This design was run with modified .lib files in place of the original ASAP7 PDK's. Gate delays, capacitances and power were changed (see the excerpt below), so these are not the results of the original ASAP7. The PDK's .lef, .gds and wire RC files are unchanged.

===== config.mk =====
export PLATFORM = asap7
export DESIGN_NAME = alu_op_sequencer
export DESIGN_NICKNAME = d
export VERILOG_FILES = /design/src/rtl/alu_pkg.sv /design/src/rtl/alu_req_fifo.sv /design/src/rtl/alu_op_sequencer.sv
export SDC_FILE = /design/constraint.sdc
export NUM_CORES = 1
export LEC_CHECK = 0
export ABC_AREA = 1
export BUFFER_PORTS_ARGS = -buffer_cell BUFx3_ASAP7_75t_R
export CORE_MARGIN = 3
export CORE_UTILIZATION = 45
export CORNER = TC
export CTS_BUF_LIST = BUFx16f_ASAP7_75t_R
export DETAILED_ROUTE_END_ITERATION = 6
export HOLD_SLACK_MARGIN = 15.0
export PLACE_DENSITY = 0.73
export SYNTH_ARGS = -nofsm -noshare
export SYNTH_HDL_FRONTEND = slang
export SYNTH_SLANG_ARGS = --single-unit
export TC_NLDM_LIB_FILES = /design/modified/asap7sc7p5t_AO_RVT_TT_nldm_211120.lib /design/modified/asap7sc7p5t_INVBUF_RVT_TT_nldm_220122.lib /design/modified/asap7sc7p5t_OA_RVT_TT_nldm_211120.lib /design/modified/asap7sc7p5t_SIMPLE_RVT_TT_nldm_211120.lib /design/modified/asap7sc7p5t_SEQ_RVT_TT_nldm_220123.lib

===== constraint.sdc =====
# times in ps, capacitances in fF
create_clock -name Clk -period 150 [get_ports Clk]
set_input_delay 22.5 -clock Clk [delete_from_list [all_inputs] [get_ports Clk]]
set_output_delay 22.5 -clock Clk [all_outputs]
set_load 0.5 [all_outputs]

===== src/rtl/alu_pkg.sv =====
// Shared ALU definitions: result-mux select codes, sequencer state encoding
// and the request header carried through the request FIFO.
package alu_pkg;

    // Select codes shared with the result multiplexer
    localparam logic [2:0] SEL_XFER = 3'd0;
    localparam logic [2:0] SEL_ADD  = 3'd1;
    localparam logic [2:0] SEL_GATE = 3'd2;
    localparam logic [2:0] SEL_CMP  = 3'd3;

    typedef enum logic [1:0] {
        ST_IDLE   = 2'd0,
        ST_LOAD   = 2'd1,
        ST_WAIT   = 2'd2,
        ST_STROBE = 2'd3
    } seq_state_t;

    // Request header; operands follow it in the FIFO word as {hdr, A, B}
    typedef struct packed {
        logic [2:0] code;
        logic [1:0] func;
    } alu_op_t;

endpackage


===== src/rtl/alu_req_fifo.sv =====
// Synchronous request FIFO, power-of-two depth, registered count.
// Ports: i_clk/i_rst_n (async active-low), i_push/i_data write side,
// i_pop/o_data read side (o_data shows the head), o_full/o_empty/o_count.
// Push while full and pop while empty are ignored.
module alu_req_fifo #(
    parameter int DEPTH = 2,
    parameter int DW    = 8
) (
    input  logic                     i_clk,
    input  logic                     i_rst_n,
    input  logic                     i_push,
    input  logic [DW-1:0]            i_data,
    input  logic                     i_pop,
    output logic [DW-1:0]            o_data,
    output logic                     o_full,
    output logic                     o_empty,
    output logic [$clog2(DEPTH):0]   o_count
);
    localparam int AW = $clog2(DEPTH);

    logic [DW-1:0] r_mem [DEPTH];
    logic [AW-1:0] r_wr_ptr;
    logic [AW-1:0] r_rd_ptr;
    logic [AW:0]   r_count;
    logic          w_push;
    logic          w_pop;

    assign o_full  = (r_count == (AW+1)'(DEPTH));
    assign o_empty = (r_count == '0);
    assign o_count = r_count;
    assign o_data  = r_mem[r_rd_ptr];
    assign w_push  = i_push && !o_full;
    assign w_pop   = i_pop && !o_empty;

    always_ff @(posedge i_clk or negedge i_rst_n) begin
        if (!i_rst_n) begin
            r_wr_ptr <= '0;
            r_rd_ptr <= '0;
            r_count  <= '0;
        end else begin
            if (w_push) r_wr_ptr <= r_wr_ptr + 1'b1;
            if (w_pop)  r_rd_ptr <= r_rd_ptr + 1'b1;
            case ({w_push, w_pop})
                2'b10:   r_count <= r_count + 1'b1;
                2'b01:   r_count <= r_count - 1'b1;
                default: r_count <= r_count;
            endcase
        end
    end

    // Storage needs no reset; pointers define validity
    always_ff @(posedge i_clk) begin
        if (w_push) r_mem[r_wr_ptr] <= i_data;
    end

endmodule


===== src/rtl/alu_op_sequencer.sv =====
// ALU request front-end. Buffers requests, issues operands/function/Select
// to the functional units, waits the unit latency and strobes Flag for one
// cycle so the result mux captures. Illegal codes (4..7) pulse Illegal only.
// Ports: Clk, Reset (async active-low); Op_* request handshake; Unit_A/B,
// Unit_Func, Select to units/mux; Flag, Illegal pulses; Busy; Op_Count.
module alu_op_sequencer
    import alu_pkg::*;
#(
    parameter int WIDTH      = 8,
    parameter int FIFO_DEPTH = 2,
    parameter int LAT_XFER   = 1,
    parameter int LAT_ADD    = 2,
    parameter int LAT_GATE   = 1,
    parameter int LAT_CMP    = 1
) (
    input  logic             Clk,
    input  logic             Reset,
    input  logic             Op_Valid,
    output logic             Op_Ready,
    input  logic [2:0]       Op_Code,
    input  logic [1:0]       Op_Func,
    input  logic [WIDTH-1:0] Op_A,
    input  logic [WIDTH-1:0] Op_B,
    output logic [WIDTH-1:0] Unit_A,
    output logic [WIDTH-1:0] Unit_B,
    output logic [1:0]       Unit_Func,
    output logic [2:0]       Select,
    output logic             Flag,
    output logic             Illegal,
    output logic             Busy,
    output logic [7:0]       Op_Count
);
    localparam int DW = 5 + 2*WIDTH;
    localparam int CW = $clog2(FIFO_DEPTH) + 1;

    logic [DW-1:0]    w_head;
    logic             w_full;
    logic             w_empty;
    logic [CW-1:0]    w_count;
    logic             w_pop;
    logic [3:0]       w_lat;

    seq_state_t       r_state;
    alu_op_t          r_op;      // head captured on pop, issued in LOAD
    logic [WIDTH-1:0] r_a;
    logic [WIDTH-1:0] r_b;
    logic [3:0]       r_cnt;
    logic [WIDTH-1:0] r_unit_a;
    logic [WIDTH-1:0] r_unit_b;
    logic [1:0]       r_unit_func;
    logic [2:0]       r_select;
    logic             r_flag;
    logic             r_illegal;
    logic [7:0]       r_op_count;

    alu_req_fifo #(.DEPTH(FIFO_DEPTH), .DW(DW)) u_fifo (
        .i_clk   (Clk),
        .i_rst_n (Reset),
        .i_push  (Op_Valid),
        .i_data  ({Op_Code, Op_Func, Op_A, Op_B}),
        .i_pop   (w_pop),
        .o_data  (w_head),
        .o_full  (w_full),
        .o_empty (w_empty),
        .o_count (w_count)
    );

    // Every path into LOAD pops: from IDLE, from STROBE, or after an illegal LOAD
    assign w_pop = !w_empty && ((r_state == ST_IDLE) || (r_state == ST_STROBE) ||
                                ((r_state == ST_LOAD) && r_op.code[2]));

    always_comb begin
        w_lat = 4'd1;
        case (r_op.code)
            SEL_XFER: w_lat = 4'(LAT_XFER);
            SEL_ADD:  w_lat = 4'(LAT_ADD);
            SEL_GATE: w_lat = 4'(LAT_GATE);
            SEL_CMP:  w_lat = 4'(LAT_CMP);
            default:  w_lat = 4'd1;
        endcase
    end

    always_ff @(posedge Clk or negedge Reset) begin
        if (!Reset) begin
            r_state     <= ST_IDLE;
            r_op        <= '0;
            r_a         <= '0;
            r_b         <= '0;
            r_cnt       <= '0;
            r_unit_a    <= '0;
            r_unit_b    <= '0;
            r_unit_func <= '0;
            r_select    <= '0;
            r_flag      <= 1'b0;
            r_illegal   <= 1'b0;
            r_op_count  <= '0;
        end else begin
            // Flag follows STROBE by one edge so it lands LAT cycles after issue
            r_flag    <= (r_state == ST_STROBE);
            r_illegal <= 1'b0;
            if (w_pop) begin
                {r_op, r_a, r_b} <= w_head;
                // Illegal is known at pop time, so the pulse covers the LOAD cycle
                r_illegal        <= w_head[DW-1];
            end
            case (r_state)
                ST_IDLE: begin
                    if (!w_empty) r_state <= ST_LOAD;
                end
                ST_LOAD: begin
                    if (r_op.code[2]) begin
                        r_state <= w_empty ? ST_IDLE : ST_LOAD;
                    end else begin
                        r_unit_a    <= r_a;
                        r_unit_b    <= r_b;
                        r_unit_func <= r_op.func;
                        r_select    <= r_op.code;
                        r_cnt       <= w_lat - 4'd1;
                        r_state     <= (w_lat <= 4'd1) ? ST_STROBE : ST_WAIT;
                    end
                end
                ST_WAIT: begin
                    r_cnt <= r_cnt - 4'd1;
                    if (r_cnt <= 4'd1) r_state <= ST_STROBE;
                end
                ST_STROBE: begin
                    r_op_count <= r_op_count + 8'd1;
                    r_state    <= w_empty ? ST_IDLE : ST_LOAD;
                end
                default: r_state <= ST_IDLE;
            endcase
        end
    end

    assign Op_Ready  = !w_full;
    assign Unit_A    = r_unit_a;
    assign Unit_B    = r_unit_b;
    assign Unit_Func = r_unit_func;
    assign Select    = r_select;
    assign Flag      = r_flag;
    assign Illegal   = r_illegal;
    assign Op_Count  = r_op_count;
    assign Busy      = (r_state != ST_IDLE) || (w_count != '0);

endmodule


===== asap7_excerpts/config.mk =====
# Excerpt of asap7/config.mk
# A value set with ?= is a default, which the design's own settings replace.
export DONT_USE_CELLS          = *x1p*_ASAP7* *xp*_ASAP7*
export DONT_USE_CELLS          += SDF* ICG*
export PLACE_DENSITY ?= 0.60
export MIN_ROUTING_LAYER       ?= M2
export MIN_CLK_ROUTING_LAYER   ?= M4
export MAX_ROUTING_LAYER       ?= M7

===== asap7_excerpts/tech.lef =====
# Excerpt of asap7/lef/asap7_tech_1x_201209.lef
LAYER M1
  TYPE ROUTING ;
  DIRECTION VERTICAL ;
  PITCH 0.036 ;
  WIDTH 0.018 ;
END M1
LAYER M2
  TYPE ROUTING ;
  DIRECTION HORIZONTAL ;
  WIDTH 0.018 ;
  PITCH 0.045 0.036 ;
END M2
LAYER M3
  TYPE ROUTING ;
  DIRECTION VERTICAL ;
  PITCH 0.036 ;
  WIDTH 0.018 ;
END M3
LAYER M4
  TYPE ROUTING ;
  DIRECTION HORIZONTAL ;
  PITCH 0.048 ;
  WIDTH 0.024 ;
END M4
LAYER M5
  TYPE ROUTING ;
  DIRECTION VERTICAL ;
  PITCH 0.048 ;
  WIDTH 0.024 ;
END M5
LAYER M6
  TYPE ROUTING ;
  DIRECTION HORIZONTAL ;
  PITCH 0.064 ;
  WIDTH 0.032 ;
END M6
LAYER M7
  TYPE ROUTING ;
  DIRECTION VERTICAL ;
  PITCH 0.064 ;
  WIDTH 0.032 ;
  TYPE ROUTING ;
  DIRECTION VERTICAL ;
END M7
# Excerpt of asap7/lef/asap7sc7p5t_28_R_1x_220121a.lef
SITE asap7sc7p5t
  CLASS CORE ;
  SIZE 0.054 BY 0.270 ;
END asap7sc7p5t

===== asap7_excerpts/setRC.tcl =====
# Excerpt of asap7/setRC.tcl
# kohm/um and fF/um, for estimates until the routed wires are extracted.
set_layer_rc -layer M2 -resistance 4.62311E-02 -capacitance 1.84542E-01
set_layer_rc -layer M3 -resistance 3.63251E-02 -capacitance 1.53955E-01
set_layer_rc -layer M4 -resistance 2.03083E-02 -capacitance 1.89434E-01
set_layer_rc -layer M5 -resistance 1.93005E-02 -capacitance 1.71593E-01
set_layer_rc -layer M6 -resistance 1.18619E-02 -capacitance 1.76146E-01
set_layer_rc -layer M7 -resistance 1.25311E-02 -capacitance 1.47030E-01
set_wire_rc -signal -resistance 3.23151E-02 -capacitance 1.73323E-01
set_wire_rc -clock -resistance 5.13971E-02 -capacitance 1.44549E-01

===== asap7_excerpts/modified/cells.lib =====
/* modified .lib: these are not the original PDK's values */
/* Excerpt of the modified library that the flow read. It holds, for a selection of cell families,
   the type with the most instances after synthesis (run 1). It also covers part of the worst setup
   path after layout (run 1). Delay tables are given for some arcs of that path, cut to the rows and
   columns near its slews and loads. Further tables are examples, with their first few index points
   only. Units and nominal conditions, the same in each file, are given once. Other cells,
   attributes and tables are omitted. */
/* /design/modified/asap7sc7p5t_AO_RVT_TT_nldm_211120.lib (modified) */
library (asap7sc7p5t_AO_RVT_TT_nldm_211120) {
  delay_model : table_lookup;
  capacitive_load_unit (1,ff);
  leakage_power_unit : "1pW";
  time_unit : "1ps";
  voltage_unit : "1V";
  input_threshold_pct_fall : 50;
  input_threshold_pct_rise : 50;
  nom_voltage : 0.7;
  output_threshold_pct_fall : 50;
  output_threshold_pct_rise : 50;
  slew_lower_threshold_pct_fall : 10;
  slew_lower_threshold_pct_rise : 10;
  slew_upper_threshold_pct_fall : 90;
  slew_upper_threshold_pct_rise : 90;
  lu_table_template (delay_template_7x7_x1) {
    variable_1 : input_net_transition;
    variable_2 : total_output_net_capacitance;
  }
  power_lut_template (power_template_7x7_x1) {
    variable_1 : input_transition_time;
    variable_2 : total_output_net_capacitance;
  }
  cell (AO21x1_ASAP7_75t_R) {
    area : 0.08748;
    leakage_power () {
      value : 81.2931;
    }
    pin (Y) {
      direction : output;
      function : "(A1 * A2) + (B)";
      timing () {
        related_pin : "A1";
        timing_sense : positive_unate;
        timing_type : combinational;
        cell_rise (delay_template_7x7_x1) {
          index_1 ("5, 10");
          index_2 ("0.72, 1.44");
          values ( \
            "9.76053, 11.6763", \
            "10.4091, 12.3239" \
          );
        }
      }
      internal_power () {
        related_pin : "B";
        when : "(!A1 * !A2)";
        rise_power (power_template_7x7_x1) {
          index_1 ("5, 10");
          index_2 ("0.72, 1.44, 2.88");
          values ( \
            "0.0566003, 0.0588706, 0.0607292", \
            "0.0542707, 0.0564127, 0.0583397" \
          );
        }
      }
    }
    pin (A1) {
      direction : input;
      capacitance : 0.644989;
      rise_capacitance : 0.644989;
      fall_capacitance : 0.635076;
    }
    pin (A2) {
      direction : input;
      capacitance : 0.661223;
      rise_capacitance : 0.661223;
      fall_capacitance : 0.660748;
    }
    pin (B) {
      direction : input;
      capacitance : 0.662055;
      rise_capacitance : 0.654832;
      fall_capacitance : 0.662055;
    }
  }
}
/* /design/modified/asap7sc7p5t_INVBUF_RVT_TT_nldm_220122.lib (modified) */
library (asap7sc7p5t_INVBUF_RVT_TT_nldm_211120) {
  lu_table_template (delay_template_7x7_x1) {
    variable_1 : input_net_transition;
    variable_2 : total_output_net_capacitance;
  }
  cell (BUFx2_ASAP7_75t_R) {
    area : 0.0729;
    leakage_power () {
      value : 92.7697;
    }
    pin (Y) {
      direction : output;
      function : "A";
    }
    pin (A) {
      direction : input;
      capacitance : 0.571679;
      rise_capacitance : 0.571679;
      fall_capacitance : 0.571626;
    }
  }
  cell (BUFx3_ASAP7_75t_R) {
    area : 0.08748;
    pin (Y) {
      direction : output;
      function : "A";
      timing () {
        related_pin : "A";
        timing_sense : positive_unate;
        timing_type : combinational;
        cell_fall (delay_template_7x7_x1) {
          index_1 ("10, 20");
          index_2 ("1.44, 2.88");
          values ( \
            "10.8164, 12.1342", \
            "12.9933, 14.2995" \
          );
        }
      }
    }
    pin (A) {
      direction : input;
      capacitance : 0.673661;
      rise_capacitance : 0.673661;
      fall_capacitance : 0.673636;
    }
  }
  cell (INVx1_ASAP7_75t_R) {
    area : 0.04374;
    leakage_power () {
      value : 49.624;
    }
    pin (Y) {
      direction : output;
      function : "!A";
    }
    pin (A) {
      direction : input;
      capacitance : 0.576533;
      rise_capacitance : 0.576533;
      fall_capacitance : 0.576272;
    }
  }
  cell (INVx4_ASAP7_75t_R) {
    area : 0.08748;
    pin (Y) {
      direction : output;
      function : "!A";
      timing () {
        related_pin : "A";
        timing_sense : negative_unate;
        timing_type : combinational;
        cell_fall (delay_template_7x7_x1) {
          index_1 ("10, 20, 40, 80");
          index_2 ("2.88, 5.76, 11.52");
          values ( \
            "7.09795, 9.53018, 14.0579", \
            "9.29992, 12.5387, 17.5236", \
            "12.1801, 16.7088, 23.4156", \
            "15.856, 22.1244, 31.4347" \
          );
        }
      }
    }
    pin (A) {
      direction : input;
      capacitance : 2.1729;
      rise_capacitance : 2.17257;
      fall_capacitance : 2.1729;
    }
  }
}
/* /design/modified/asap7sc7p5t_OA_RVT_TT_nldm_211120.lib (modified) */
library (asap7sc7p5t_OA_RVT_TT_nldm_211120) {
  lu_table_template (delay_template_7x7_x1) {
    variable_1 : input_net_transition;
    variable_2 : total_output_net_capacitance;
  }
  cell (OA21x2_ASAP7_75t_R) {
    area : 0.10206;
    leakage_power () {
      value : 152.927;
    }
    pin (Y) {
      direction : output;
      function : "(A1 * B) + (A2 * B)";
      timing () {
        related_pin : "A1";
        timing_sense : positive_unate;
        timing_type : combinational;
        cell_rise (delay_template_7x7_x1) {
          index_1 ("5, 10, 20");
          index_2 ("1.44, 2.88, 5.76");
          values ( \
            "18.9314, 22.2414, 27.9865", \
            "20.2964, 23.6042, 29.3422", \
            "23.2675, 26.5251, 32.2731" \
          );
        }
      }
    }
    pin (A1) {
      direction : input;
      capacitance : 0.64898;
      rise_capacitance : 0.64016;
      fall_capacitance : 0.64898;
    }
    pin (A2) {
      direction : input;
      capacitance : 0.684322;
      rise_capacitance : 0.683191;
      fall_capacitance : 0.684322;
    }
    pin (B) {
      direction : input;
      capacitance : 0.670005;
      rise_capacitance : 0.670005;
      fall_capacitance : 0.66118;
    }
  }
}
/* /design/modified/asap7sc7p5t_SIMPLE_RVT_TT_nldm_211120.lib (modified) */
library (asap7sc7p5t_SIMPLE_RVT_TT_nldm_211120) {
  lu_table_template (delay_template_7x7_x1) {
    variable_1 : input_net_transition;
    variable_2 : total_output_net_capacitance;
  }
  power_lut_template (power_template_7x7_x1) {
    variable_1 : input_transition_time;
    variable_2 : total_output_net_capacitance;
  }
  cell (AND2x2_ASAP7_75t_R) {
    area : 0.08748;
    leakage_power () {
      value : 110.842;
    }
    pin (Y) {
      direction : output;
      function : "(A * B)";
      timing () {
        related_pin : "A";
        timing_sense : positive_unate;
        timing_type : combinational;
        cell_rise (delay_template_7x7_x1) {
          index_1 ("5, 10, 20");
          index_2 ("1.44, 2.88");
          values ( \
            "11.773, 13.9439", \
            "12.5068, 14.6712", \
            "13.9055, 16.0661" \
          );
        }
      }
    }
    pin (A) {
      direction : input;
      capacitance : 0.584824;
      rise_capacitance : 0.584824;
      fall_capacitance : 0.568825;
    }
    pin (B) {
      direction : input;
      capacitance : 0.63685;
      rise_capacitance : 0.63649;
      fall_capacitance : 0.63685;
    }
  }
  cell (NOR2x1_ASAP7_75t_R) {
    area : 0.08748;
    leakage_power () {
      value : 75.4978;
    }
    pin (Y) {
      direction : output;
      function : "(!A * !B)";
      timing () {
        related_pin : "A";
        timing_sense : negative_unate;
        timing_type : combinational;
        cell_rise (delay_template_7x7_x1) {
          index_1 ("5, 10");
          index_2 ("0.72, 1.44, 2.88");
          values ( \
            "4.93795, 6.43068, 9.37139", \
            "5.73794, 7.24246, 10.1984" \
          );
        }
      }
      internal_power () {
        related_pin : "B";
        rise_power (power_template_7x7_x1) {
          index_1 ("5, 10, 20");
          index_2 ("0.72, 1.44");
          values ( \
            "0.136849, 0.139531", \
            "0.13251, 0.136637", \
            "0.129531, 0.13173" \
          );
        }
      }
    }
    pin (A) {
      direction : input;
      capacitance : 1.24169;
      rise_capacitance : 1.19504;
      fall_capacitance : 1.24169;
    }
    pin (B) {
      direction : input;
      capacitance : 1.2613;
      rise_capacitance : 1.2613;
      fall_capacitance : 1.25824;
    }
  }
  cell (OR3x1_ASAP7_75t_R) {
    area : 0.08748;
    leakage_power () {
      value : 120.52;
    }
    pin (Y) {
      direction : output;
      function : "(A) + (B) + (C)";
      timing () {
        related_pin : "C";
        timing_sense : positive_unate;
        timing_type : combinational;
        cell_fall (delay_template_7x7_x1) {
          index_1 ("10, 20, 40");
          index_2 ("0.72, 1.44");
          values ( \
            "22.9685, 25.8099", \
            "24.6184, 27.4559", \
            "27.5318, 30.3973" \
          );
        }
      }
    }
    pin (A) {
      direction : input;
      capacitance : 0.810367;
      rise_capacitance : 0.810367;
      fall_capacitance : 0.807494;
    }
    pin (B) {
      direction : input;
      capacitance : 0.757695;
      rise_capacitance : 0.742188;
      fall_capacitance : 0.757695;
    }
    pin (C) {
      direction : input;
      capacitance : 0.758087;
      rise_capacitance : 0.741133;
      fall_capacitance : 0.758087;
    }
  }
  cell (TIEHIx1_ASAP7_75t_R) {
    area : 0.04374;
    leakage_power () {
      value : 0.552405;
    }
    pin (H) {
      direction : output;
      function : "1";
    }
  }
  cell (XOR2x2_ASAP7_75t_R) {
    area : 0.16038;
    leakage_power () {
      value : 301.512;
    }
    pin (Y) {
      direction : output;
      function : "(A * !B) + (!A * B)";
      timing () {
        related_pin : "A";
        timing_sense : positive_unate;
        timing_type : combinational;
        when : "!B";
        cell_rise (delay_template_7x7_x1) {
          index_1 ("5, 10, 20");
          index_2 ("1.44, 2.88");
          values ( \
            "15.0063, 17.5513", \
            "15.7921, 18.3354", \
            "17.2492, 19.7806" \
          );
        }
      }
    }
    pin (A) {
      direction : input;
      capacitance : 1.02213;
      rise_capacitance : 0.931453;
      fall_capacitance : 1.02213;
    }
    pin (B) {
      direction : input;
      capacitance : 1.07895;
      rise_capacitance : 1.07895;
      fall_capacitance : 1.07041;
    }
  }
}
/* /design/modified/asap7sc7p5t_SEQ_RVT_TT_nldm_220123.lib (modified) */
library (asap7sc7p5t_SEQ_RVT_TT_nldm_220123) {
  lu_table_template (delay_template_7x7) {
    variable_1 : input_net_transition;
    variable_2 : total_output_net_capacitance;
  }
  power_lut_template (passive_power_template_7x1) {
    variable_1 : input_transition_time;
  }
  cell (DFFASRHQNx1_ASAP7_75t_R) {
    area : 0.37908;
    leakage_power () {
      value : 302.983;
    }
    pin (QN) {
      direction : output;
      function : "IQN";
      timing () {
        related_pin : "CLK";
        timing_sense : non_unate;
        timing_type : rising_edge;
        cell_rise (delay_template_7x7) {
          index_1 ("5, 10");
          index_2 ("5.76, 11.52");
          values ( \
            "42.7187, 55.829", \
            "43.6527, 56.7632" \
          );
        }
      }
    }
    pin (CLK) {
      direction : input;
      capacitance : 0.523076;
      rise_capacitance : 0.523076;
      fall_capacitance : 0.521038;
      internal_power () {
        when : "(!D * !RESETN * !SETN * !QN)";
        rise_power (passive_power_template_7x1) {
          index_1 ("5, 10");
          values ( \
            "0.18691, 0.184876" \
          );
        }
      }
    }
    pin (D) {
      direction : input;
      capacitance : 0.634697;
      rise_capacitance : 0.634697;
      fall_capacitance : 0.631393;
    }
    pin (RESETN) {
      direction : input;
      capacitance : 0.835963;
      rise_capacitance : 0.835963;
      fall_capacitance : 0.833176;
    }
    pin (SETN) {
      direction : input;
      capacitance : 1.21978;
      rise_capacitance : 1.21728;
      fall_capacitance : 1.21978;
    }
    ff (IQN,IQNN) {
      clear : "!SETN";
      clocked_on : "CLK";
      next_state : "!D";
      preset : "!RESETN";
    }
  }
}

(results with the modified .lib)
# Cells and area after synthesis (run 1), for the excerpt's cell types
synth_cells_by_type:
  columns: ["cell", "n", "total_area_um2"]
  rows:
  - ["NOR2x1", 90, 7.873]
  - ["AO21x1", 81, 7.086]
  - ["DFFASRHQNx1", 61, 23.124]
  - ["INVx1", 50, 2.187]
  - ["AND2x2", 23, 2.012]
  - ["BUFx2", 13, 0.948]
  - ["XOR2x2", 7, 1.123]
  - ["BUFx3", 7, 0.612]
  - ["OA21x2", 1, 0.102]
  - ["INVx4", 1, 0.087]
  - ["OR3x1", 1, 0.087]
  - ["TIEHIx1", 1, 0.044]
  - ["other types (16)", 117, 21.214]
  - ["all cells", 453, 66.499]

# Worst setup path after layout (run 1), arc by arc
# Extracted parasitics: loads include the wires, and delays are computed at the effective capacitance, not at the whole load.
layout_launch:
  path_type: "register to output"
  launch_clk_at_ps: 26.6
layout_arcs:
  columns: ["cell", "arc", "edge_in_out", "wire_delay_in_ps", "input_slew_ps", "fanout", "output_load_fF", "arc_delay_ps", "t_out_ps"]
  rows:
  - ["DFFASRHQNx1", "CLK->QN", "rise->rise", 0.0, 7.3, 4, 6.26, 44.2, 70.8]
  - ["INVx4", "A->Y", "rise->fall", 0.3, 37.4, 3, 4.32, 13.8, 84.9]
  - ["OR3x1", "C->Y", "fall->fall", 0.3, 16.4, 1, 1.00, 25.1, 110.2]
  - ["BUFx3", "A->Y", "fall->fall", 0.1, 10.9, 1, 0.78, 10.4, 120.8]
layout_path_end:
  t_arrival_ps: 120.9
  t_required_ps: 127.5
  path_slack_ps: 6.6

(results with the modified .lib)
==> results of run 1 <==
[tightest hold or removal path, delay by kind of cell]
kind / cells / cell delay (ps)
AO/OA/AOI/OAI: 1 / 11
buffers and inverters: 2 / 19
[flip-flops by register name, indices dropped and copies added, names as in the netlist]
name	count
r_a	8
u_fifo.r_rd_ptr	1
Unit_A	8
r_cnt	4
r_op	5
Op_Count	8
Select	2
Unit_B	8
u_fifo.o_count	2
u_fifo.r_mem	42
r_b	8
u_fifo.r_wr_ptr	1
r_state	2
Flag	1
Unit_Func	2
Illegal	1
[power by group through the flow]
stage | Combinational (mW) | Clock, mW | Sequential [mW]
3_5_place_dp | 1.93 | 0 | 1.36
5_1_grt | 2.08 | 0.624 | 1.37
4_1_cts | 1.97 | 0.600 | 1.35
2_1_floorplan | 1.61 | 0 | 1.32
3_3_place_gp | 1.90 | 0 | 1.35
6_report | 1.95 | 0.591 | 1.35
[cell usage after synthesis]
master and instances:
BUFx6f 1, INVx4 1, AOI21x1 25, XOR2x2 7, BUFx3 7, BUFx12f 3, INVx8 2, BUFx2 13
AND2x2 23, AO21x1 81, DFFASRHQNx1 61, DFFHQNx1 42, NOR3x1 5, NOR2x1 90, AO21x2 12, INVx5 1
AOI22x1 1, TIEHIx1 1, AND3x1 17, NOR2x2 2, XNOR2x2 1, OA21x2 1, AND4x1 1, AND2x4 2
AND2x6 1, TIELOx1 1, OR3x1 1, INVx1 50
[cell type report]
| cell class | instances | share of cell area |
|---|---|---|
| sequential | 103 | 0.422 |
| multi-input combinational | 270 | 0.310 |
| timing repair buffer | 127 | 0.132 |
| clock buffer | 9 | 0.0344 |
| inverter | 54 | 0.0325 |
| tie | 62 | 0.0324 |
| tap | 88 | 0.0306 |
| clock inverter | 7 | 0.00557 |
[path summary, 6_finish.rpt]
| check | startpoint | slack (ps) | end |
|---|---|---|---|
| worst max-delay path | r_state[1] | 7 | Busy |
| worst min-delay path | Op_Func[1] | 16 | u_fifo.r_mem[0][17] |
| worst max register to register | u_fifo.o_count[0] | 7 | u_fifo.r_mem[0][11] |
| worst min register to register | r_b[1] | 32 | r_b[1] |
| max in group asynchronous | Reset | 84 | Unit_B[1] |
| min in group asynchronous | Reset | 21 | Select[1] |
[cell families (layout without fill, tap and decap cells)]
logic type             count (synthesis)  in the layout  share of synthesized area
AND/OR/NAND/NOR                      142            142                      0.197
AO/OA/AOI/OAI                        120            120                      0.173
flip-flops                           103            103                      0.532
buffers and inverters                 78            197                     0.0776
XOR/XNOR                               8              8                     0.0193
other                                  2             62                    0.00132
[placed cells by master, fill, tap and decap left out]
cell / n
INVx5: 1
XNOR2x2: 1
XOR2x2: 7
BUFx16f: 9
INVx4: 3
DFFHQNx1: 42
AND2x2: 22
INVx1: 50
INVx6: 1
NOR2x2: 3
DFFASRHQNx1: 61
AO21x2: 12
TIELOx1: 1
AND2x6: 1
AO21x1: 81
AND2x4: 3
BUFx3: 75
AND4x1: 1
INVx2: 4
INVx8: 2
NOR2x1: 89
TIEHIx1: 61
AOI22x1: 1
AND3x1: 17
BUFx2: 42
BUFx6f: 10
OR3x1: 1
NOR3x1: 5
OA21x2: 1
AOI21x1: 25
[stage by stage]
step	instance area, sq um	cells
6_report	83.8	720
5_1_grt	83.8	720
3_5_place_dp	77.0	660
3_3_place_gp	77.0	660
4_1_cts	83.7	720
2_1_floorplan	69.1	513
[routing by layer]
layer / GRT usage / part of all wire
M2: 0.0982 / 0.41
M3: 0.0853 / 0.46
M4: 0.0207 / 0.093
M5: 0.0181 / 0.043
M6: 0 / 0
M7: 0 / 0
[what timing repair did]
item / 4_1_cts / 5_1_grt
gates resized for setup: 4 / 2
hold endpoints to repair: 73 / 0
hold buffers: 42 / 0
setup endpoints to repair: 1 / 27
pin swaps: 1 / 2
setup buffers: 2 / 1
==> impl_metrics.py, run 1 <==
metrics = {
    "synthesis": {
        "ys_types": 28,
        "ys_ff_latch": 103,
        "ys_warn_count": 1,
        "syn_avg_cell_area_sq_um": 0.147,
        "synth.area.top_cells": "DFFASRHQNx1 35%, DFFHQNx1 18%, NOR2x1 12%",
        "syn_inst": 453,
        "ys_seq_area_frac": 0.532,
        "synth_area_sq_um": 66.5,
        "yosysTopAreaCellShare": 0.348,
        "synth_top_area_cell": "DFFASRHQNx1",
    },
    "setup_path": {
        "endpoint_kind": "output port",
        "cp.arrival_ps": 121,
        "path_cells": "INVx4 > OR3x1 > BUFx3",
        "slowest_delay_ps": 44,
        "start_kind": "register",
        "cp_num_buf_inv": 2,
        "path_class": "reg2out",
        "reg2reg_depth": 8,
        "crit_family": "flip-flops",
        "worst_ep_required_time_ps": 128,
        "path_max_fanout": 4,
        "critPathSlowestCell": "DFFASRHQNx1",
        "cp_num_cells": 3,
    },
    "floorplanning": {
        "coreArea_sq_um": 144,
        "start_util": 0.463,
        "die_h_um": 18.2,
        "die_area_sq_um": 330,
        "io_pins": 57,
        "die_w_um": 18.2,
        "rows": 44,
    },
    "power_and_ir_drop": {
        "p_total_mw": 3.89,
        "pwr-share-comb": 0.501,
        "switching_share": 0.476,
        "p_sw_mw": 1.85,
        "power_density_mw_per_mm2": 46400,
        "peakVddDrop_mv": 11.0,
        "leakage_nw": 52.0,
        "pwr-share-clk": 0.152,
        "internal_power_mw": 2.04,
        "seqPwrFrac": 0.347,
    },
    "min_path": {
        "hold_class": "in2reg",
        "hold_depth": 3,
    },
    "grt": {
        "grt_max_degree": 32,
        "gr-usage-all-layers": 0.0454,
        "first_global_vias": 4026,
        "grt_pass1_wl_um": 1920,
        "grt.overflow.total": 0,
    },
    "route": {
        "wl_um": 1190,
        "vias_per_cell": 5.82,
        "dr_total_vias": 4189,
        "wl_per_cell_um": 1.65,
        "drtIter0Drc": 61,
        "first_pass_iters": 3,
        "wl_m2_um": 485,
        "ant_nets": 0,
        "dr_wl_m3_um": 542,
        "drcViolationCount": 0,
        "wl_m4_um": 111,
    },
    "finish": {
        "fillCellCount": 764,
        "area_growth_pct": 26.0,
        "drive_above_1_share": 0.312,
        "nNetsFinal": 651,
        "post-route-util": 0.583,
        "multiInputGateArea_sq_um": 26.0,
        "seqCellArea_sq_um": 35.4,
        "antenna_cells": 0,
    },
    "sta": {
        "rsz0062_at_grt": "no",
        "slew_violations": 0,
        "setup_slack_ps": 6.63,
        "setup_viol": 0,
        "clock_skew_ps": 4.68,
        "fin_tns_setup_ps": 0,
        "period_minus_slack_ps": 143,
        "slew_headroom": 0.785,
        "fmax_mhz": 6970,
        "finalHoldViolCount": 0,
        "hold_ws_ps": 16.3,
        "worstMarginPinSlew_ps": 68.7,
        "finalCritPeriodShare": 0.956,
    },
    "cts": {
        "numCtsBuffers": 9,
        "cts_tree": "done",
        "htreeDepth": 3,
        "clk_latency_ps": 30,
        "clockRootBuffer": "BUFx16f",
        "cts_sinks": 103,
        "path_clk_slew_ps": 9,
        "clk_path_buf_depth": 2,
    },
    "placement": {
        "gp_congestion": 0.546,
        "io_buffer_count": 55,
        "dpl.hpwl_um": 907,
        "pre_cts_slack_ps": 5.42,
    },
    "flow_run": {
        "cap_violations": 0,
    },
    "outcome": {
        "status": "finished, final reports clean",
    },
}
Note: power is estimated with default switching activity, not from simulation.
==> inputs of run 2 (changes only) <==
CELL_PAD_IN_SITES_DETAIL_PLACEMENT = 1   (was not set)
CELL_PAD_IN_SITES_GLOBAL_PLACEMENT = 1   (was not set)
CORE_UTILIZATION = 43   (was 45)
PLACE_DENSITY = 0.83   (was 0.73)
(results with the modified .lib)
==> run 2 against run 1 <==
Compared with the run above: hold slack barely moved; utilization is 2.9 points lower; die area increased by 3.1%; largest power group unchanged; sequential power hardly changed; critical path depth is 4 higher; critical path type is now reg2reg; sequential cell count stayed put; worst setup slack worse by 0.30 ps; maximum frequency fell by 0.21%.
==> impl_metrics.py, run 2 (same netlist as run 1, synthesis figures left out) <==
metrics = {
    "setup_path": {
        "start_kind": "register",
        "path_class": "reg2reg",
        "path_max_fanout": 11,
        "endpoint_kind": "register",
        "worst_ep_required_time_ps": 175,
        "cp.arrival_ps": 169,
    },
    "route": {
        "ant_nets": 0,
        "wl_per_cell_um": 1.77,
        "first_pass_iters": 4,
        "vias_per_cell": 5.85,
        "dr_total_vias": 4182,
        "drcViolationCount": 0,
        "wl_um": 1270,
        "drtIter0Drc": 91,
    },
    "power_and_ir_drop": {
        "p_total_mw": 3.89,
        "power_density_mw_per_mm2": 46700,
        "leakage_nw": 51.7,
        "peakVddDrop_mv": 10.2,
    },
    "finish": {
        "antenna_cells": 0,
        "regMostFlops": "u_fifo.r_mem",
        "mostFrequentLayoutCells": "90 x NOR2x1, 81 x AO21x1, 71 x BUFx3",
        "drive_above_1_share": 0.302,
        "nNetsFinal": 644,
        "largest_reg_flops": 42,
        "stdcell_count": 715,
        "fillCellCount": 1020,
        "post-route-util": 0.555,
        "area_growth_pct": 25.3,
        "layout_commonest_cell": "NOR2x1",
    },
    "cts": {
        "path_clk_slew_ps": 8,
        "clockRootBuffer": "BUFx16f",
        "clk_latency_ps": 29,
        "numCtsBuffers": 9,
        "cts_tree": "done",
        "cts_sinks": 103,
        "clk_path_buf_depth": 2,
        "htreeDepth": 3,
    },
    "sta": {
        "slew_headroom": 0.830,
        "period_minus_slack_ps": 144,
        "slew_violations": 0,
        "rsz0062_at_grt": "no",
        "worstMarginPinSlew_ps": 54.5,
        "finalHoldViolCount": 0,
        "fmax_mhz": 6960,
        "finalCritPeriodShare": 0.958,
        "setup_viol": 0,
        "clock_skew_ps": 3.12,
    },
    "floorplanning": {
        "die_w_um": 18.4,
        "die_area_sq_um": 340,
        "start_util": 0.443,
        "rows": 45,
        "io_pins": 57,
        "coreArea_sq_um": 150,
        "die_h_um": 18.4,
    },
    "placement": {
        "dpl.hpwl_um": 954,
        "io_buffer_count": 55,
        "gp_congestion": 0.520,
        "placedCellCount": 658,
    },
    "outcome": {
        "status": "finished, final reports clean",
    },
    "grt": {
        "grt_max_degree": 43,
        "grt_pass1_wl_um": 2030,
        "gr-usage-all-layers": 0.0458,
        "grt.overflow.total": 0,
        "first_global_vias": 4057,
    },
    "flow_run": {
        "cap_violations": 0,
    },
    "min_path": {
        "hold_class": "in2reg",
    },
}
run 2: cell count changes in the layout (fill, tap and decap cells not counted):
cell    delta
BUFx6f     +1
INVx6      -1
NOR2x2     -1
INVx2      -2
BUFx3      -4
BUFx2      -4
INVx4      +3
NOR2x1     +1
run 2: layout make-up:
class                   instances  area [sq um]  area share
inverters                      54          2.74      0.0329
repair buffers                120          10.6       0.127
tie cells                      62          2.71      0.0325
multi-input cells             270          25.9       0.311
clock buffers                   9          2.89      0.0346
well taps                      90          2.62      0.0315
flip-flops and latches        103          35.4       0.424
clock inverters                 7         0.481     0.00577
run 2: critical path: stages, from the launching register on:
cell	delay, ps
DFFASRHQNx1	38
INVx2	14
NOR2x1	8
NOR2x1	17
AND2x4	22
BUFx6f	15
NOR2x1	6
AO21x1	12
run 2: report_power, final:
group          leakage [nW]  switching, mW  internal [mW]
Clock                  3.60          0.334          0.261
Combinational          27.0           1.22          0.732
Sequential             21.1          0.311           1.03
Total                  51.7           1.87           2.02
run 2: final timing paths:
kind	startpoint	depth (start not counted)	end	slack [ps]
setup / recovery	u_fifo.o_count[0]	7	u_fifo.r_mem[0][16]	6
hold / removal	Op_B[2]	3	u_fifo.r_mem[0][2]	16
setup reg to reg	u_fifo.o_count[0]	7	u_fifo.r_mem[0][16]	6
hold reg to reg	r_b[2]	1	r_b[2]	32
max in group asynchronous	Reset	3	Op_Count[6]	111
min in group asynchronous	Reset	3	r_b[2]	20
run 2: metal layers:
layer | track usage | routed length [um]
M2 | 0.104 | 544
M3 | 0.0852 | 576
M4 | 0.0165 | 97
M5 | 0.0185 | 48
M6 | 0 | 0
M7 | 0 | 0
run 2: through the flow:
step / hold slack (ps) / setup WS [ps] / cell area [sq um] / TNS (ps)
6_report: 16.3 / 6.33 / 83.3 / 0
5_1_grt: 15.1 / 2.19 / 83.3 / 0
4_1_cts: 15.0 / -1.47 / 83.2 / -1.47
3_5_place_dp: 30.6 / 0.858 / 76.7 / 0
3_3_place_gp: 30.7 / 9.02 / 76.7 / 0
2_1_floorplan: 11.1 / 3.08 / 69.1 / 0
run 2: repair_timing:
action | 4_1_cts | 5_1_grt
setup endpoints to repair | 3 | 17
hold buffers | 38 | 0
resized for setup | 7 | 1
setup buffers | 2 | 2
hold endpoints to repair | 61 | 0
pin swaps | 2 | 2
==> inputs of run 3 (changes only) <==
--- a/config.mk
+++ b/config.mk
@@ -12,3 +12,3 @@
 export CORE_MARGIN = 3
-export CORE_UTILIZATION = 43
+export CORE_UTILIZATION = 30
 export CORNER = TC
@@ -17,3 +17,3 @@
 export HOLD_SLACK_MARGIN = 15.0
-export PLACE_DENSITY = 0.83
+export PLACE_DENSITY = 0.61
 export SYNTH_ARGS = -nofsm -noshare
==> constraint.sdc (replaced) <==
# times in ps, capacitances in fF
create_clock -name Clk -period 152 [get_ports Clk]
set_input_delay 22.8 -clock Clk [delete_from_list [all_inputs] [get_ports Clk]]
set_output_delay 22.8 -clock Clk [all_outputs]
set_load 1 [all_outputs]
(results with the modified .lib)
==> run 3 against run 2 <==
Compared with the run above: combinational power hardly changed; worst setup slack worse by 0.27 ps; routed wire length is 3.6% higher; sequential cell count stayed put; clock power is 3.9% higher; sequential share of layout area is 0.35 points lower; highest routed layer unchanged; sequential power hardly changed; critical path depth is 3 lower; register-to-register slack hardly changed; via count is 2.4% lower; hold slack worse by 2.1 ps; total power is 0.62% lower.
==> impl_metrics.py, run 3 (same netlist as run 1, synthesis figures left out) <==
metrics = {
    "outcome": {
        "status": "finished, final reports clean",
    },
    "floorplanning": {
        "die_area_sq_um": 436,
        "die_h_um": 20.9,
        "io_pins": 57,
        "start_util": 0.307,
        "coreArea_sq_um": 217,
        "rows": 54,
        "die_w_um": 20.9,
    },
    "finish": {
        "multiInputGateArea_sq_um": 25.9,
        "layout_commonest_cell": "NOR2x1",
        "stdcell_count": 731,
        "post-route-util": 0.388,
        "nNetsFinal": 642,
        "fillCellCount": 1257,
        "seqCellArea_sq_um": 35.4,
        "regMostFlops": "u_fifo.r_mem",
        "mostFrequentLayoutCells": "90 x NOR2x1, 81 x AO21x1, 75 x BUFx3",
        "area_growth_pct": 26.4,
        "design_area_sq_um": 84.0,
        "drive_above_1_share": 0.303,
        "largest_reg_flops": 42,
        "antenna_cells": 0,
    },
    "placement": {
        "placedCellCount": 678,
        "gp_congestion": 0.524,
        "pre_cts_slack_ps": 5.43,
        "io_buffer_count": 55,
        "place_area_sq_um": 77.3,
        "dpl.hpwl_um": 1040,
    },
    "grt": {
        "first_global_vias": 4017,
        "grt_pass1_wl_um": 2120,
        "grt_max_degree": 31,
        "gr-usage-all-layers": 0.0380,
        "grt.overflow.total": 0,
    },
    "setup_path": {
        "reg2reg_from": "u_fifo.o_count[0]",
        "crit_family": "simple AND/OR/NAND/NOR gates",
        "critPathSlowestCell": "DFFASRHQNx1",
        "crit_end": "Busy",
        "r2r_end": "u_fifo.o_count[0]",
        "reg2reg_depth": 7,
        "path_class": "reg2out",
        "start_kind": "register",
        "path_max_fanout": 4,
        "cp_num_buf_inv": 2,
        "slowest_delay_ps": 35,
        "critPathLaunch": "u_fifo.o_count[0]",
        "cp_num_cells": 4,
        "endpoint_kind": "output port",
        "cp.arrival_ps": 123,
        "r2r_slack_ps": 7,
        "path_cells": "AND2x4 > INVx2 > OR3x1 > BUFx3",
        "worst_ep_required_time_ps": 129,
    },
    "sta": {
        "clock_skew_ps": 3.44,
        "period_minus_slack_ps": 146,
        "slew_headroom": 0.729,
        "slew_violations": 0,
        "finalHoldViolCount": 0,
        "hold_ws_ps": 14.2,
        "setup_slack_ps": 6.05,
        "worstMarginPinSlew_ps": 86.8,
        "finalCritPeriodShare": 0.960,
        "setup_viol": 0,
        "fmax_mhz": 6850,
        "fin_tns_setup_ps": 0,
        "rsz0062_at_grt": "no",
    },
    "cts": {
        "numCtsBuffers": 9,
        "path_clk_slew_ps": 9,
        "cts_sinks": 103,
        "cts_tree": "done",
        "clockRootBuffer": "BUFx16f",
        "htreeDepth": 3,
        "clk_path_buf_depth": 2,
        "clk_latency_ps": 30,
    },
    "route": {
        "first_pass_iters": 3,
        "wl_um": 1310,
        "vias_per_cell": 5.58,
        "wl_per_cell_um": 1.79,
        "drtIter0Drc": 43,
        "dr_total_vias": 4081,
        "drcViolationCount": 0,
        "ant_nets": 0,
    },
    "flow_run": {
        "cap_violations": 0,
    },
    "power_and_ir_drop": {
        "peakVddDrop_mv": 10.7,
        "p_total_mw": 3.87,
        "leakage_nw": 51.4,
        "power_density_mw_per_mm2": 46000,
    },
    "min_path": {
        "hold_class": "in2async",
    },
}
[run 3: routing by layer]
metal	wire length (um)	GRT usage
M7	0	0
M6	0	0
M5	53	0.0153
M3	595	0.0702
M2	576	0.0868
M4	87	0.0135
[run 3: worst min-delay path by stage]
stage / depth (start not counted) / endpoint / slack (ps)
floorplan: 0 / Flag / 11
global placement: 1 / r_b[0] / 33
detailed placement: 1 / r_b[0] / 33
CTS: 3 / u_fifo.r_mem[1][6] / 15
global route: 3 / u_fifo.r_mem[1][18] / 15
finish: 2 / r_b[0] / 14
[run 3: repair_timing]
| action | in CTS | in global routing |
|---|---|---|
| pin swaps | 0 | 0 |
| hold buffers | 36 | 0 |
| endpoints found under the hold margin | 69 | 0 |
| setup buffers | 0 | 1 |
| setup endpoints to repair | 1 | 3 |
| gates resized for setup | 2 | 1 |
[run 3: power by group]
part / total, mW / internal (mW) / switching [mW]
Sequential: 1.33 / 1.02 / 0.309
Combinational: 1.93 / 0.714 / 1.21
Clock: 0.618 / 0.264 / 0.354
Total: 3.87 / 1.99 / 1.87
[run 3: cell type report]
cell class              count  share of cell area
repair buffers            118               0.121
multi-input cells         270               0.309
inverters                  54              0.0321
tie cells                  62              0.0323
well taps                 108              0.0375
flip-flops and latches    103               0.421
clock inverters             7              0.0127
clock buffers               9              0.0344
